[src/rtl/multicycle_control_if.sv]
// Shared types and the control/datapath interface for the multicycle core.
//
// multicycle_pkg        : ALU operation encoding (alu_oper_type).
// multicycle_control_if : instruction fields, ALU/memory status in; datapath
//                         strobes, mux selects, ALU op and debug state out.
//   master modport : the control FSM (multicycle_control)
//   slave  modport : the datapath / integration side
package multicycle_pkg;
    typedef enum logic [2:0] {
        ALU_ADD  = 3'd0,
        ALU_SUB  = 3'd1,
        ALU_AND  = 3'd2,
        ALU_OR   = 3'd3,
        ALU_NOR  = 3'd4,
        ALU_SLT  = 3'd5,
        ALU_SLTU = 3'd6
    } alu_oper_type;
endpackage

interface multicycle_control_if #(
    parameter int OP_W    = 6,
    parameter int FUNCT_W = 6
);
    import multicycle_pkg::*;

    logic [OP_W-1:0]    opcode;
    logic [FUNCT_W-1:0] funct;
    logic               alu_zero;
    logic               mem_ready;
    logic               mem_req;
    logic               mem_write;
    logic               iord;
    logic               ir_write;
    logic               pc_write;
    logic [1:0]         pc_src;
    logic               alu_src_a;
    logic [1:0]         alu_src_b;
    alu_oper_type       alu_sel;
    logic               reg_write;
    logic               reg_dst;
    logic               mem_to_reg;
    logic               illegal_instr;
    logic [3:0]         state_dbg;

    modport master (
        input  opcode, funct, alu_zero, mem_ready,
        output mem_req, mem_write, iord, ir_write, pc_write, pc_src,
               alu_src_a, alu_src_b, alu_sel, reg_write, reg_dst,
               mem_to_reg, illegal_instr, state_dbg
    );

    modport slave (
        output opcode, funct, alu_zero, mem_ready,
        input  mem_req, mem_write, iord, ir_write, pc_write, pc_src,
               alu_src_a, alu_src_b, alu_sel, reg_write, reg_dst,
               mem_to_reg, illegal_instr, state_dbg
    );
endinterface

[src/rtl/multicycle_control.sv]
// Multicycle control FSM: sequences fetch/decode/execute/memory/writeback
// and drives every datapath enable, mux select and the ALU operation.
//
// Ports:
//   clk   : rising-edge clock
//   rst_n : asynchronous active-low reset (state -> IDLE, strobes drop at once)
//   bus   : multicycle_control_if.master (opcode/funct/alu_zero/mem_ready in,
//           control outputs and state_dbg out)
//
// Per-state outputs are registered from the next state, so they are glitch
// free and clear asynchronously on reset. The only combinational terms are
// ir_write/pc_write, which must follow mem_ready (FETCH) and alu_zero
// (BRANCH) within the same cycle.
module multicycle_control
    import multicycle_pkg::*;
#(
    parameter int OP_W    = 6,
    parameter int FUNCT_W = 6
) (
    input  logic                  clk,
    input  logic                  rst_n,
    multicycle_control_if.master  bus
);
    localparam logic [OP_W-1:0] OP_RTYPE = OP_W'(6'h00);
    localparam logic [OP_W-1:0] OP_J     = OP_W'(6'h02);
    localparam logic [OP_W-1:0] OP_BEQ   = OP_W'(6'h04);
    localparam logic [OP_W-1:0] OP_ADDI  = OP_W'(6'h08);
    localparam logic [OP_W-1:0] OP_LW    = OP_W'(6'h23);
    localparam logic [OP_W-1:0] OP_SW    = OP_W'(6'h2B);

    localparam logic [FUNCT_W-1:0] F_ADD  = FUNCT_W'(6'h20);
    localparam logic [FUNCT_W-1:0] F_SUB  = FUNCT_W'(6'h22);
    localparam logic [FUNCT_W-1:0] F_AND  = FUNCT_W'(6'h24);
    localparam logic [FUNCT_W-1:0] F_OR   = FUNCT_W'(6'h25);
    localparam logic [FUNCT_W-1:0] F_NOR  = FUNCT_W'(6'h27);
    localparam logic [FUNCT_W-1:0] F_SLT  = FUNCT_W'(6'h2A);
    localparam logic [FUNCT_W-1:0] F_SLTU = FUNCT_W'(6'h2B);

    typedef enum logic [3:0] {
        IDLE    = 4'd0,  FETCH  = 4'd1,  DECODE = 4'd2,  MEMADR = 4'd3,
        MEMRD   = 4'd4,  MEMWB  = 4'd5,  MEMWR  = 4'd6,  EXEC   = 4'd7,
        ALUWB   = 4'd8,  BRANCH = 4'd9,  ADDIEX = 4'd10, ADDIWB = 4'd11,
        JUMP    = 4'd12, ILLEGAL = 4'd13
    } state_t;

    // fetch_wr / br_wr / jmp_wr are the unqualified sources of ir_write and
    // pc_write; the qualification with mem_ready/alu_zero happens below.
    typedef struct packed {
        logic         mem_req;
        logic         mem_write;
        logic         iord;
        logic [1:0]   pc_src;
        logic         alu_src_a;
        logic [1:0]   alu_src_b;
        alu_oper_type alu_sel;
        logic         reg_write;
        logic         reg_dst;
        logic         mem_to_reg;
        logic         illegal;
        logic         fetch_wr;
        logic         br_wr;
        logic         jmp_wr;
    } ctrl_t;

    state_t       state, nxt;
    ctrl_t        ctrl;
    alu_oper_type funct_sel;
    logic         funct_ok;

    function automatic ctrl_t ctrl_for(state_t s, alu_oper_type rsel);
        ctrl_t c;
        c = '0;
        c.alu_sel = ALU_ADD;
        case (s)
            FETCH:   begin c.mem_req = 1'b1; c.alu_src_b = 2'd1; c.fetch_wr = 1'b1; end
            DECODE:  c.alu_src_b = 2'd3;
            MEMADR:  begin c.alu_src_a = 1'b1; c.alu_src_b = 2'd2; end
            MEMRD:   begin c.mem_req = 1'b1; c.iord = 1'b1; end
            MEMWB:   begin c.reg_write = 1'b1; c.mem_to_reg = 1'b1; end
            MEMWR:   begin c.mem_req = 1'b1; c.mem_write = 1'b1; c.iord = 1'b1; end
            EXEC:    begin c.alu_src_a = 1'b1; c.alu_sel = rsel; end
            ALUWB:   begin c.reg_write = 1'b1; c.reg_dst = 1'b1; end
            BRANCH:  begin
                c.alu_src_a = 1'b1; c.alu_sel = ALU_SUB;
                c.pc_src = 2'd1; c.br_wr = 1'b1;
            end
            ADDIEX:  begin c.alu_src_a = 1'b1; c.alu_src_b = 2'd2; end
            ADDIWB:  c.reg_write = 1'b1;
            JUMP:    begin c.pc_src = 2'd2; c.jmp_wr = 1'b1; end
            ILLEGAL: c.illegal = 1'b1;
            default: ;
        endcase
        return c;
    endfunction

    always_comb begin
        funct_ok  = 1'b1;
        funct_sel = ALU_ADD;
        case (bus.funct)
            F_ADD:   funct_sel = ALU_ADD;
            F_SUB:   funct_sel = ALU_SUB;
            F_AND:   funct_sel = ALU_AND;
            F_OR:    funct_sel = ALU_OR;
            F_NOR:   funct_sel = ALU_NOR;
            F_SLT:   funct_sel = ALU_SLT;
            F_SLTU:  funct_sel = ALU_SLTU;
            default: funct_ok  = 1'b0;
        endcase
    end

    always_comb begin
        nxt = state;
        case (state)
            IDLE:    nxt = FETCH;
            FETCH:   if (bus.mem_ready) nxt = DECODE;
            DECODE:
                case (bus.opcode)
                    OP_LW, OP_SW: nxt = MEMADR;
                    OP_RTYPE:     nxt = EXEC;
                    OP_BEQ:       nxt = BRANCH;
                    OP_ADDI:      nxt = ADDIEX;
                    OP_J:         nxt = JUMP;
                    default:      nxt = ILLEGAL;
                endcase
            // Only lw/sw reach MEMADR, so anything but lw is a store.
            MEMADR:  nxt = (bus.opcode == OP_LW) ? MEMRD : MEMWR;
            MEMRD:   if (bus.mem_ready) nxt = MEMWB;
            MEMWR:   if (bus.mem_ready) nxt = FETCH;
            EXEC:    nxt = funct_ok ? ALUWB : ILLEGAL;
            ADDIEX:  nxt = ADDIWB;
            MEMWB, ALUWB, BRANCH, ADDIWB, JUMP, ILLEGAL: nxt = FETCH;
            default: nxt = IDLE;
        endcase
    end

    always_ff @(posedge clk or negedge rst_n) begin
        if (!rst_n) begin
            state <= IDLE;
            ctrl  <= '0;
        end else begin
            state <= nxt;
            ctrl  <= ctrl_for(nxt, funct_sel);
        end
    end

    assign bus.mem_req       = ctrl.mem_req;
    assign bus.mem_write     = ctrl.mem_write;
    assign bus.iord          = ctrl.iord;
    assign bus.pc_src        = ctrl.pc_src;
    assign bus.alu_src_a     = ctrl.alu_src_a;
    assign bus.alu_src_b     = ctrl.alu_src_b;
    assign bus.alu_sel       = ctrl.alu_sel;
    assign bus.reg_write     = ctrl.reg_write;
    assign bus.reg_dst       = ctrl.reg_dst;
    assign bus.mem_to_reg    = ctrl.mem_to_reg;
    assign bus.illegal_instr = ctrl.illegal;
    assign bus.ir_write      = ctrl.fetch_wr & bus.mem_ready;
    assign bus.pc_write      = (ctrl.fetch_wr & bus.mem_ready)
                             | (ctrl.br_wr & bus.alu_zero)
                             | ctrl.jmp_wr;
    assign bus.state_dbg     = state;
endmodule

[src/flat_wrapper.sv]
// flat-port wrapper written by rule: the top's interface ports become plain ports
module multicycle_control_flat import multicycle_pkg::*;
#(
    parameter int OP_W    = 6,
    parameter int FUNCT_W = 6
)
  (clk, rst_n, bus_opcode, bus_funct, bus_alu_zero, bus_mem_ready, bus_mem_req, bus_mem_write, bus_iord, bus_ir_write, bus_pc_write, bus_pc_src, bus_alu_src_a, bus_alu_src_b, bus_alu_sel, bus_reg_write, bus_reg_dst, bus_mem_to_reg, bus_illegal_instr, bus_state_dbg);
  multicycle_control_if #(.OP_W(OP_W), .FUNCT_W(FUNCT_W)) bus_i ();
  input  logic clk;
  input  logic rst_n;
  input wire logic [$bits(bus_i.opcode)-1:0] bus_opcode;
  input wire logic [$bits(bus_i.funct)-1:0] bus_funct;
  input wire logic [$bits(bus_i.alu_zero)-1:0] bus_alu_zero;
  input wire logic [$bits(bus_i.mem_ready)-1:0] bus_mem_ready;
  output wire logic [$bits(bus_i.mem_req)-1:0] bus_mem_req;
  output wire logic [$bits(bus_i.mem_write)-1:0] bus_mem_write;
  output wire logic [$bits(bus_i.iord)-1:0] bus_iord;
  output wire logic [$bits(bus_i.ir_write)-1:0] bus_ir_write;
  output wire logic [$bits(bus_i.pc_write)-1:0] bus_pc_write;
  output wire logic [$bits(bus_i.pc_src)-1:0] bus_pc_src;
  output wire logic [$bits(bus_i.alu_src_a)-1:0] bus_alu_src_a;
  output wire logic [$bits(bus_i.alu_src_b)-1:0] bus_alu_src_b;
  output wire logic [$bits(bus_i.alu_sel)-1:0] bus_alu_sel;
  output wire logic [$bits(bus_i.reg_write)-1:0] bus_reg_write;
  output wire logic [$bits(bus_i.reg_dst)-1:0] bus_reg_dst;
  output wire logic [$bits(bus_i.mem_to_reg)-1:0] bus_mem_to_reg;
  output wire logic [$bits(bus_i.illegal_instr)-1:0] bus_illegal_instr;
  output wire logic [$bits(bus_i.state_dbg)-1:0] bus_state_dbg;
  assign bus_i.opcode = bus_opcode;
  assign bus_i.funct = bus_funct;
  assign bus_i.alu_zero = bus_alu_zero;
  assign bus_i.mem_ready = bus_mem_ready;
  assign bus_mem_req = bus_i.mem_req;
  assign bus_mem_write = bus_i.mem_write;
  assign bus_iord = bus_i.iord;
  assign bus_ir_write = bus_i.ir_write;
  assign bus_pc_write = bus_i.pc_write;
  assign bus_pc_src = bus_i.pc_src;
  assign bus_alu_src_a = bus_i.alu_src_a;
  assign bus_alu_src_b = bus_i.alu_src_b;
  assign bus_alu_sel = bus_i.alu_sel;
  assign bus_reg_write = bus_i.reg_write;
  assign bus_reg_dst = bus_i.reg_dst;
  assign bus_mem_to_reg = bus_i.mem_to_reg;
  assign bus_illegal_instr = bus_i.illegal_instr;
  assign bus_state_dbg = bus_i.state_dbg;
  multicycle_control #(.OP_W(OP_W), .FUNCT_W(FUNCT_W)) u_core (.clk(clk), .rst_n(rst_n), .bus(bus_i));
endmodule
[config.mk]
export PLATFORM = ihp-sg13g2
export DESIGN_NAME = multicycle_control_flat
export DESIGN_NICKNAME = d
export VERILOG_FILES = /design/src/rtl/multicycle_control_if.sv /design/src/rtl/multicycle_control.sv /design/src/flat_wrapper.sv
export SDC_FILE = /design/constraint.sdc
export NUM_CORES = 1
export LEC_CHECK = 0
export BUFFER_PORTS_ARGS = -buffer_cell sg13g2_buf_4
export CAP_MARGIN = 0
export CORE_AREA = 17 17 87 90
export CTS_BUF_LIST = sg13g2_buf_4 sg13g2_buf_8 sg13g2_buf_16
export DETAILED_ROUTE_END_ITERATION = 16
export DIE_AREA = 0 0 104 107
export GPL_TIMING_DRIVEN = 0
export PLACE_DENSITY = 0.69
export SLEW_MARGIN = 20
export SYNTH_ARGS = -nofsm -noshare
export SYNTH_HDL_FRONTEND = slang
export SYNTH_SLANG_ARGS = --single-unit
[constraint.sdc]
create_clock -name clk -period 2.1 [get_ports clk]
set_input_delay 0.42 -clock clk [delete_from_list [all_inputs] [get_ports clk]]
set_output_delay 0.42 -clock clk [all_outputs]
set_load 0.03 [all_outputs]
# ---- Word-level counts from Yosys, hierarchy flattened
# Index checks and enable logic that the tools add are counted.
dict set report op_classes {
  reduce_logical 10
  eq_ne 38
  bitwise 4
  n_mux 23
}
# operator n
set ops {}
lappend ops {{== test 6 bit, second input constant} 9}
lappend ops {{== test 4 bit, second input constant} 12}
lappend ops {{== test 4 x 3 -> 1 bit, second input constant} 8}
lappend ops {{one-hot mux 4 bit (8 select lines)} 1}
lappend ops {{one-hot mux 4 bit (5 select lines)} 1}
lappend ops {{one-hot mux 3 bit (6 select lines)} 1}
lappend ops {{== test 4 x 2 -> 1 bit, second input constant} 4}
lappend ops {{OR reduction 7 bit} 2}
lappend ops {{two-way mux 1 bit} 12}
lappend ops {{two-way mux 4 bit} 3}
lappend ops {{== test 4 x 1 -> 1 bit, second input constant} 2}
lappend ops {{== test 6 x 2 -> 1 bit, second input constant} 1}
lappend ops {{== test 6 x 3 -> 1 bit, second input constant} 1}
lappend ops {{== test 6 x 4 -> 1 bit, second input constant} 1}
lappend ops {{zero test 6 bit} 1}
lappend ops {{one-hot mux 2 bit (3 select lines)} 1}
lappend ops {{one-hot mux 3 bit (2 select lines)} 1}
lappend ops {{OR reduction 2 bit} 3}
lappend ops {{OR reduction 3 bit} 2}
lappend ops {{zero test 4 bit} 1}
lappend ops {{one-hot mux 2 bit (2 select lines)} 1}
lappend ops {{OR reduction 4 bit} 1}
lappend ops {{two-way mux 3 bit} 1}
lappend ops {{AND 1 bit} 2}
lappend ops {{other kinds (2)} 3}
dict set report totals {
  output_inout_bits 21
  wordCells 90
  ff_bits 22
  in_bits 16
}

# ---- Depth between registers and ports, before layout
# Gate-level depths: netlist of the first run.
dict set report depth {
  depth_word 8
  ltp_mapped 9
  ltp_nobuf 7
}

# ---- Worst setup path before layout of the first run
# Ideal clock, no wire load.
dict set report synth_path {
  path_kind {input -> register}
  startpoint {in bus_opcode[0]}
  endpoint {reg u_core.ctrl, in the netlist u_core.bus.reg_write}
  required_ps 1968
  slack_ps 758
  setup_ps 132
  path_stages 6
  path_buffers 0
  t_arrival_ps 1210
  path_cell_list {or2_2 > nor3_1 > a221oi_1 > nor3_2 > nand3_1 > o21ai_1}
}
dict set report synth_between {
  elab_chain_cells 7
  word_cells_on_any_way 15
  cone_classes {8 x eq/ne; 4 x mux; 3 x reduce/logical}
}
# item line
set synth_rtl {}
lappend synth_rtl {{start, declared} flat_wrapper.sv:11} ;# input wire logic [$bits(bus_i.opcode)-1:0] bus_opcode;
lappend synth_rtl {{== test 6 bit (on tied branches)} {multicycle_control.sv:117, multicycle_control.sv:126}}
lappend synth_rtl {{OR reduction 2 bit} multicycle_control.sv:117} ;# case (bus.opcode)
lappend synth_rtl {{one-hot mux 4 bit (5 select lines)} multicycle_control.sv:117}
lappend synth_rtl {{one-hot mux 4 bit (8 select lines) *} multicycle_control.sv:113} ;# case (state)
lappend synth_rtl {{== test 4 bit / == test 4 x 3 -> 1 bit (equally long branches)} multicycle_control.sv:74} ;# case (s)
lappend synth_rtl {{OR reduction 3 bit (no source line) *} --}
lappend synth_rtl {{two-way mux 1 bit *} multicycle_control.sv:74}
lappend synth_rtl {{end signal, assigned} multicycle_control.sv:142} ;# ctrl <= ctrl_for(nxt, funct_sel);
lappend synth_rtl {{end, declared} multicycle_control.sv:66} ;# ctrl_t ctrl;
# Every way passes the cells marked *; elsewhere a longest branch is shown, timed or not.

# ---- Worst setup path after layout of the first run
dict set report layout_path {
  startpoint {reg u_core.state[3], in the netlist u_core.bus.state_dbg[3]}
  endpoint {reg u_core.ctrl, in the netlist u_core.bus.alu_src_b[0]}
}
dict set report layout_between {
  elab_chain_cells 6
  word_cells_on_any_way 25
  cone_classes {17 x eq/ne; 5 x mux; 3 x reduce/logical}
}
# item line
set layout_rtl {}
lappend layout_rtl {{start, declared} multicycle_control.sv:65} ;# state_t state, nxt;
lappend layout_rtl {{start signal, assigned} multicycle_control.sv:141} ;# state <= nxt;
lappend layout_rtl {{== test 4 x 3 -> 1 bit, or another cell as far along} multicycle_control.sv:113}
lappend layout_rtl {{OR reduction 7 bit (no source line)} --}
lappend layout_rtl {{one-hot mux 4 bit (8 select lines) *} multicycle_control.sv:113}
lappend layout_rtl {{via u_core.nxt[0]} multicycle_control.sv:65}
lappend layout_rtl {{== test 4 x 2 -> 1 bit / == test 4 bit (equally long branches)} multicycle_control.sv:74}
lappend layout_rtl {{OR reduction 2 bit (no source line)} --}
lappend layout_rtl {{one-hot mux 2 bit (3 select lines) *} multicycle_control.sv:74}
# Mark *: on every way through the listed nets, which the timed path passes. The rest lies on a longest branch.

==> results of run 1 <==
report_power, final:
group	switching [mW]	internal (mW)
Sequential	0.0421	0.702
Combinational	0.449	0.338
Clock	0.0741	0.0872
logic make-up (layout without fill, tap and decap cells):
group	after synthesis	after routing
AOI/OAI and AO/OA	26	26
DFF	20	20
and+or+nand+nor	70	70
xor gates and xnor gates	2	2
buffers and inverters	20	68
stage by stage:
step	utilization (%)	area (um^2)	instances
floorplan	-	2094	138
global placement	55.25	2616	174
detailed placement	56.32	2667	181
CTS	57.85	2740	186
global route	57.85	2740	186
finish	57.85	2740	186
Yosys cell counts:
library cell	n	area, um^2
dfrbpq_1	20	979.8
nor2_1	10	72.58
o21ai_1	10	90.72
nand2b_1	9	81.65
nand3_1	9	81.65
a21oi_1	8	72.58
nand2_1	8	58.06
nor2b_1	8	72.58
buf_1	7	50.80
inv_1	7	38.10
and2_1	5	45.36
a22oi_1	4	43.39
nand4_1	3	32.66
nor3_1	3	27.22
nor4_1	3	32.66
a21o_1	2	25.40
and3_1	2	25.40
buf_4	2	29.03
inv_2	2	14.52
nand3b_1	2	25.40
nor3_2	2	32.66
or2_2	2	21.77
a21oi_2	1	14.52
a221oi_1	1	14.52
and2_2	1	10.89
buf_2	1	9.072
buf_8	1	23.59
nor2_2	1	10.89
nor2b_2	1	12.70
or4_1	1	14.52
xnor2_1	1	14.52
xor2_1	1	14.52
critical path, stage by stage, from the launching register on:
cell	delay [ps]
dfrbpq_1	200
buf_8	80
buf_1	150
nor2b_2	110
nand3_1	170
a21o_1	150
and3_1	70
buf_4	90
inv_2	40
buf_1	150
nand4_1	220
nand2_1	80
area by class of cell:
type,count,area [um^2]
fill,266,1996
sequential,20,979.8
multi-input combinational,98,948.9
timing repair buffer,43,573.4
buffer,11,112.5
clock buffer,5,72.58
inverter,9,52.62
final timing paths:
kind | start | endpoint | cells after the start
setup reg to reg | u_core.bus.state_dbg[3] | u_core.bus.alu_src_b[0] | 11
setup / recovery | u_core.bus.state_dbg[3] | u_core.bus.alu_src_b[0] | 11
hold reg to reg | u_core.bus.state_dbg[2] | u_core.bus.mem_to_reg | 2
max in group asynchronous | rst_n | u_core.bus.pc_src[0] | 2
min in group asynchronous | rst_n | u_core.bus.state_dbg[3] | 2
hold / removal | bus_funct[1] | u_core.bus.alu_sel[2] | 3
layer usage:
layer	global-route usage, %	up-vias	share of wire (%)
Metal5	0	-	0.073
Metal4	0.09079	2	3.1
Metal3	7.878	34	41
Metal2	14.89	452	56
Metal1	-	581	-
==> results.tsv, run 1 <==
metric	value	unit
hp-class	input port to flip-flop	
clock_path_buffers	2	
ys_warn_count	1	
nNetsFinal	204	
critPathLaunchType	flip-flop	
dr.pass1.iters	4	
synth-seq-area-share	46.80	%
clk_pin_slew	40	ps
rsz0062_at_grt	no	
insertion_delay	180	ps
grt_util_all_layers	5.452	%
place_ws	464.2	ps
final_common_cell	buf_4	
synth_comb_area_leader	simple AND/OR/NAND/NOR gates	
synthSimpleGateAreaFrac	31.46	%
r2r_slack	470	ps
grt_pass1_vias	1060	
grt_max_degree	9	
fmax	0.6148	GHz
largest_reg_flops	4	
viasPerCell	5.747	
setup_ws	473.4	ps
synth_seq_cells	20	
final_cell_mix	buf_4 (43), dfrbpq_1 (20), buf_1 (14)	
synth_xor_area_share	1.387	%
overflow	0	
syn_inst	138	
layout-drive-gt1-share	29.57	%
htree_num_levels	2	
synth_cell_type_count	32	
gp_congestion	0.5094	
cts_tree	done	
syn_area	2094	um^2
crit_required	2160	ps
metal2Wirelength	2.290	mm
synth_mux_area_share	0	%
portBuffers	36	
dpl.hpwl	3.416	mm
leakage	142.0	nW
critPathKind	flip-flop to flip-flop	
cts-resized-gates	0	
power	1.693	mW
cts-root-buf	buf_4	
period_needed	1627	ps
wl_per_cell	21.97	um
cts.sinks	20	
route.metal3.wl	1.664	mm
worstMarginPinSlew	215.3	ps
rows	18	
chipHeight	107	um
tap-cell-count	0	
drt_wl_total	4.086	mm
vdd_drop_max	0.004021	V
arrival	1680	ps
grt_antenna_before_repair	0	
pwr_density_cell	617.8	nW/um^2
setup-tns-final	0	ps
syn_nets	154	
syn_to_final_growth	30.85	%
die_area	11130	um^2
post-cts-setup-buffer-count	0	
relSlewSlack	91.41	%
first_iter_violations	83	
diodes	0	
drv_slew	0	
setup_viol	0	
io_pins	37	
fin_crit_sh	77.46	%
start_util	44.21	%
numCtsBuffers	5	
via_count	1069	
maxCapViolCount	0	
fp.dieW	104	um
core_area	4736	um^2
status	completed	
synth_compound_area_share	12.47	%
grt_pass1_wl	6.609	mm
syn-mean-instance-area	15.17	um^2
finClkSkew	1.952	ps
drv_fanout	0	
drc	0	
crit_fanout	8	
hold_viol	0	
ant_nets	0	
hold_slack	413.7	ps
crit_path_end_kind	flip-flop	
postCtsHoldBufs	0	
wl_metal4	127	um
No activity file was read; power rests on OpenSTA's default activity.
==> run 2, diff against run 1 <==
Clock period 2.1 ns to 1.5 ns, I/O delays scaled along.
==> run 2 against run 1 <==
Against the previous run:
- die area is the same
- utilization grew 3.5 points
- largest cell class unchanged
- worst hold slack lost 120 ps
- setup slack lost 360 ps
==> results.tsv, run 2 (same netlist as run 1, synthesis figures left out) <==
metric	value	unit
dr.pass1.iters	4	
crit_fanout	8	
arrival	1450	ps
largest_reg_flops	4	
critPathLaunchType	flip-flop	
overflow	0	
cts-root-buf	buf_4	
dpl.hpwl	3.416	mm
die_area	11130	um^2
place_ws	-135.8	ps
start_util	44.21	%
viasPerCell	5.572	
final_cell_mix	buf_4 (45), buf_1 (22), dfrbpq_1 (18)	
vdd_drop_max	0.01614	V
fp.dieW	104	um
drv_fanout	0	
power	2.587	mW
crit_required	1560	ps
clock_path_buffers	2	
htree_num_levels	2	
setup_viol	0	
hold_viol	0	
fmax	0.7200	GHz
fin_util	61.34	%
pwr_density_cell	890.5	nW/um^2
grt_antenna_before_repair	0	
layout-drive-gt1-share	31.84	%
drv_slew	0	
leakage	136.1	nW
wl_per_cell	21.64	um
drt_wl_total	4.349	mm
chipHeight	107	um
fillers	254	
finClkSkew	1.859	ps
grt_util_all_layers	5.548	%
clk_pin_slew	40	ps
cts_tree	done	
via_count	1120	
first_iter_violations	81	
worstMarginPinSlew	217.3	ps
gp_congestion	0.5094	
syn_to_final_growth	38.73	%
crit_path_end_kind	flip-flop	
regArea	983.4	um^2
relSlewSlack	91.33	%
setup_ws	111.1	ps
critPathKind	flip-flop to flip-flop	
hp-class	input port to flip-flop	
final_common_cell	buf_4	
numCtsBuffers	5	
period_needed	1389	ps
io_pins	37	
cts.sinks	20	
r2r_slack	110	ps
maxCapViolCount	0	
portBuffers	36	
grt_pass1_vias	1072	
postCtsHoldBufs	0	
grt_max_degree	9	
ant_nets	0	
diodes	0	
status	completed	
core_area	4736	um^2
tap-cell-count	0	
drc	0	
multi_input_area	948.9	um^2
rsz0062_at_grt	no	
nNetsFinal	219	
rows	18	
grt_pass1_wl	6.732	mm
insertion_delay	180	ps
hold_slack	294.0	ps
fin_crit_sh	92.59	%
[run 2: changes by cell type in the layout (fill, tap and decap cells not counted), sizes merged]
| cell | change |
|---|---|
| buf | +15 |
[run 2: path summary, 6_finish.rpt]
check / start / to / cells past startpoint
min reg2reg: u_core.bus.state_dbg[2] / u_core.bus.mem_to_reg / 2
max in group asynchronous: rst_n / u_core.bus.pc_src[0] / 2
min in group asynchronous: rst_n / u_core.bus.state_dbg[3] / 2
min: bus_funct[1] / u_core.bus.alu_sel[2] / 3
max: u_core.bus.state_dbg[1] / u_core.bus.alu_src_b[0] / 11
max reg2reg: u_core.bus.state_dbg[1] / u_core.bus.alu_src_b[0] / 11
[run 2: through the flow]
stage               cells  TNS [ps]  instance area (um^2)
finish                201         0                  2905
global route          201         0                  2905
CTS                   190         0                  2772
detailed placement    181    -579.2                  2667
global placement      174         0                  2616
floorplan             138         0                  2094
[run 2: final cells by class]
class                      instances  area share (%)
buffer                            11           3.873
multi-input combinational         98           32.67
inverter                           9           1.811
sequential                        20           33.85
clock buffer                       5           2.498
timing repair buffer              58           25.30
[run 2: what timing repair did]
action,in CTS,in global routing
endpoints found under the setup margin,5,9
setup buffers,4,11
hold endpoints to repair,0,0
pin swaps,2,7
resized for setup,2,8
[run 2: power by group]
part           internal, mW  switching (mW)
clock network         0.122           0.104
registers             0.987          0.0604
logic                 0.631           0.682
total                  1.74           0.846
[run 2: worst max-delay path: stages (launching register included)]
cell,delay [ps]
dfrbpq_1,220
buf_2,110
buf_2,110
nand3b_1,130
a21o_1,130
and3_1,80
buf_4,90
inv_2,50
buf_8,80
nand4_1,110
buf_2,110
nand2_1,30
[run 2: layer usage]
metal   routed length (um)  part of all wire, %  global-route usage, %
Metal5                   0                    0                      0
Metal4                 124                  2.9                0.09079
Metal3                1731                   40                  7.846
Metal2                2493                   57                  15.39
==> run 3, diff against run 2 <==
Settings changed: CORE_AREA 17 17 87 90 to 17 17 83 86, CTS_BUF_LIST sg13g2_buf_4 sg13g2_buf_8 sg13g2_buf_16 to sg13g2_buf_8, DIE_AREA 0 0 104 107 to 0 0 100 103, HOLD_SLACK_MARGIN from default to 0.15, PLACE_DENSITY 0.69 to 0.76.
==> run 3 against run 2 <==
Against the previous run:
- non-clock buffer count fell by 9
- utilization is 7.1 points higher
- critical path depth up 1
- flip-flop and latch count unchanged
- wire length down 3.9%
- global-route usage rose by 0.40 points
- final area down 1.2%
==> results.tsv, run 3 (same netlist as run 1, synthesis figures left out) <==
metric	value	unit
pwr_density_cell	922.1	nW/um^2
syn_to_final_growth	37.09	%
critPathLaunchType	flip-flop	
crit_path_end_kind	flip-flop	
numCtsBuffers	5	
nNetsFinal	210	
insertion_delay	140	ps
largest_reg_flops	4	
leakage	107.5	nW
grt_pass1_vias	1045	
overflow	0	
postCtsHoldBufs	0	
dr.pass1.iters	4	
critPathTopFamily	buffers and inverters	
tap-cell-count	0	
place_ws	-140.8	ps
crit_fanout	8	
start_util	49.91	%
arrival	1370	ps
hold_slack	335.8	ps
viasPerCell	5.651	
fin_util	68.43	%
drv_slew	0	
diodes	0	
gp_congestion	0.4944	
worstPathCellList	buf_8, buf_4, nor2_2, nand3b_1, a21o_1, and3_1, buf_4, inv_2, buf_8, nand4_1, buf_2, o21ai_1	
fp.dieW	100	um
rows	17	
cts_tree	done	
clk_pin_slew	20	ps
power	2.647	mW
io_pins	37	
cts.sinks	20	
wl_metal4	102	um
cts-root-buf	buf_8	
fmax	0.7296	GHz
crit_required	1500	ps
htree_num_levels	2	
core_area	4195	um^2
finalInstanceArea	2870	um^2
status	completed	
layout-drive-gt1-share	33.33	%
metal2Wirelength	2.482	mm
route.metal3.wl	1.593	mm
fin_crit_sh	91.37	%
grt_util_all_layers	5.946	%
dpl_cell_area	2667	um^2
maxCapViolCount	0	
setup-tns-final	0	ps
worstMarginPinSlew	218.7	ps
final_cell_mix	buf_4 (40), dfrbpq_1 (17), buf_1 (14)	
clock_path_buffers	2	
hold_viol	0	
final_common_cell	buf_4	
placedCellCount	181	
grt_max_degree	9	
finClkSkew	1.817	ps
cpMaxStageDelayCell	dfrbpq_2	
cpPeakStageDelay	190	ps
grt_antenna_before_repair	0	
grt_pass1_wl	6.804	mm
fillers	200	
portBuffers	36	
ant_nets	0	
critPathKind	flip-flop to flip-flop	
instances_no_fill	192	
dpl.hpwl	3.411	mm
crit_buf_inv	6	
drv_fanout	0	
hp-class	input port to flip-flop	
setup_ws	129.5	ps
drc	0	
period_needed	1371	ps
relSlewSlack	91.28	%
vdd_drop_max	0.01063	V
drt_wl_total	4.179	mm
chipHeight	103	um
wl_per_cell	21.77	um
via_count	1085	
setup_viol	0	
die_area	10300	um^2
first_iter_violations	90	
## run 3: changes by cell type in the layout (fill, tap and decap cells not counted)
cell | before | now
dfrbpq_2 | 2 | 3
buf_1 | 22 | 14
buf_8 | 3 | 7
dfrbpq_1 | 18 | 17
buf_4 | 45 | 40
## run 3: path summary, 6_finish.rpt
path | from | endpoint | slack (ps) | cells after the start
max | u_core.bus.state_dbg[3] | u_core.bus.mem_req | 130 | 12
min | bus_funct[1] | u_core.bus.alu_sel[2] | 340 | 3
max reg2reg | u_core.bus.state_dbg[3] | u_core.bus.mem_req | 130 | 12
min reg2reg | u_core.bus.state_dbg[2] | u_core.bus.mem_to_reg | 380 | 2
max in group asynchronous | rst_n | u_core.bus.mem_req | 660 | 3
min in group asynchronous | rst_n | u_core.bus.state_dbg[0] | 570 | 2
## run 3: layer usage
metal | track usage, % | share of wire [%]
Metal2 | 16.17 | 59
Metal3 | 8.370 | 38
Metal4 | 0 | 2.4
Metal5 | 0 | 0
## run 3: where the power goes
group / switching [mW] / total (mW) / internal [mW]
combinational: 0.663 / 1.22 / 0.560
sequential: 0.0595 / 1.05 / 0.992
clock: 0.127 / 0.372 / 0.245
total: 0.850 / 2.65 / 1.80
## run 3: area by class of cell
class | instances | area [um^2] | area share (%)
flip-flops and latches | 20 | 985.2 | 34.32
multi-input cells | 98 | 948.9 | 33.06
repair buffers | 49 | 653.2 | 22.76
clock buffers | 5 | 117.9 | 4.109
plain buffers | 11 | 112.5 | 3.919
inverters | 9 | 52.62 | 1.833
## run 3: worst min-delay path, delay by kind of cell
family	cells	cell delay, ps
simple gates	2	70
buf+inv	1	60
## run 3: timing repair
action,in CTS,in global routing
setup endpoints to repair,5,9
setup buffers,3,3
pin swaps,3,4
endpoints found under the hold margin,0,0
gates resized for setup,2,9
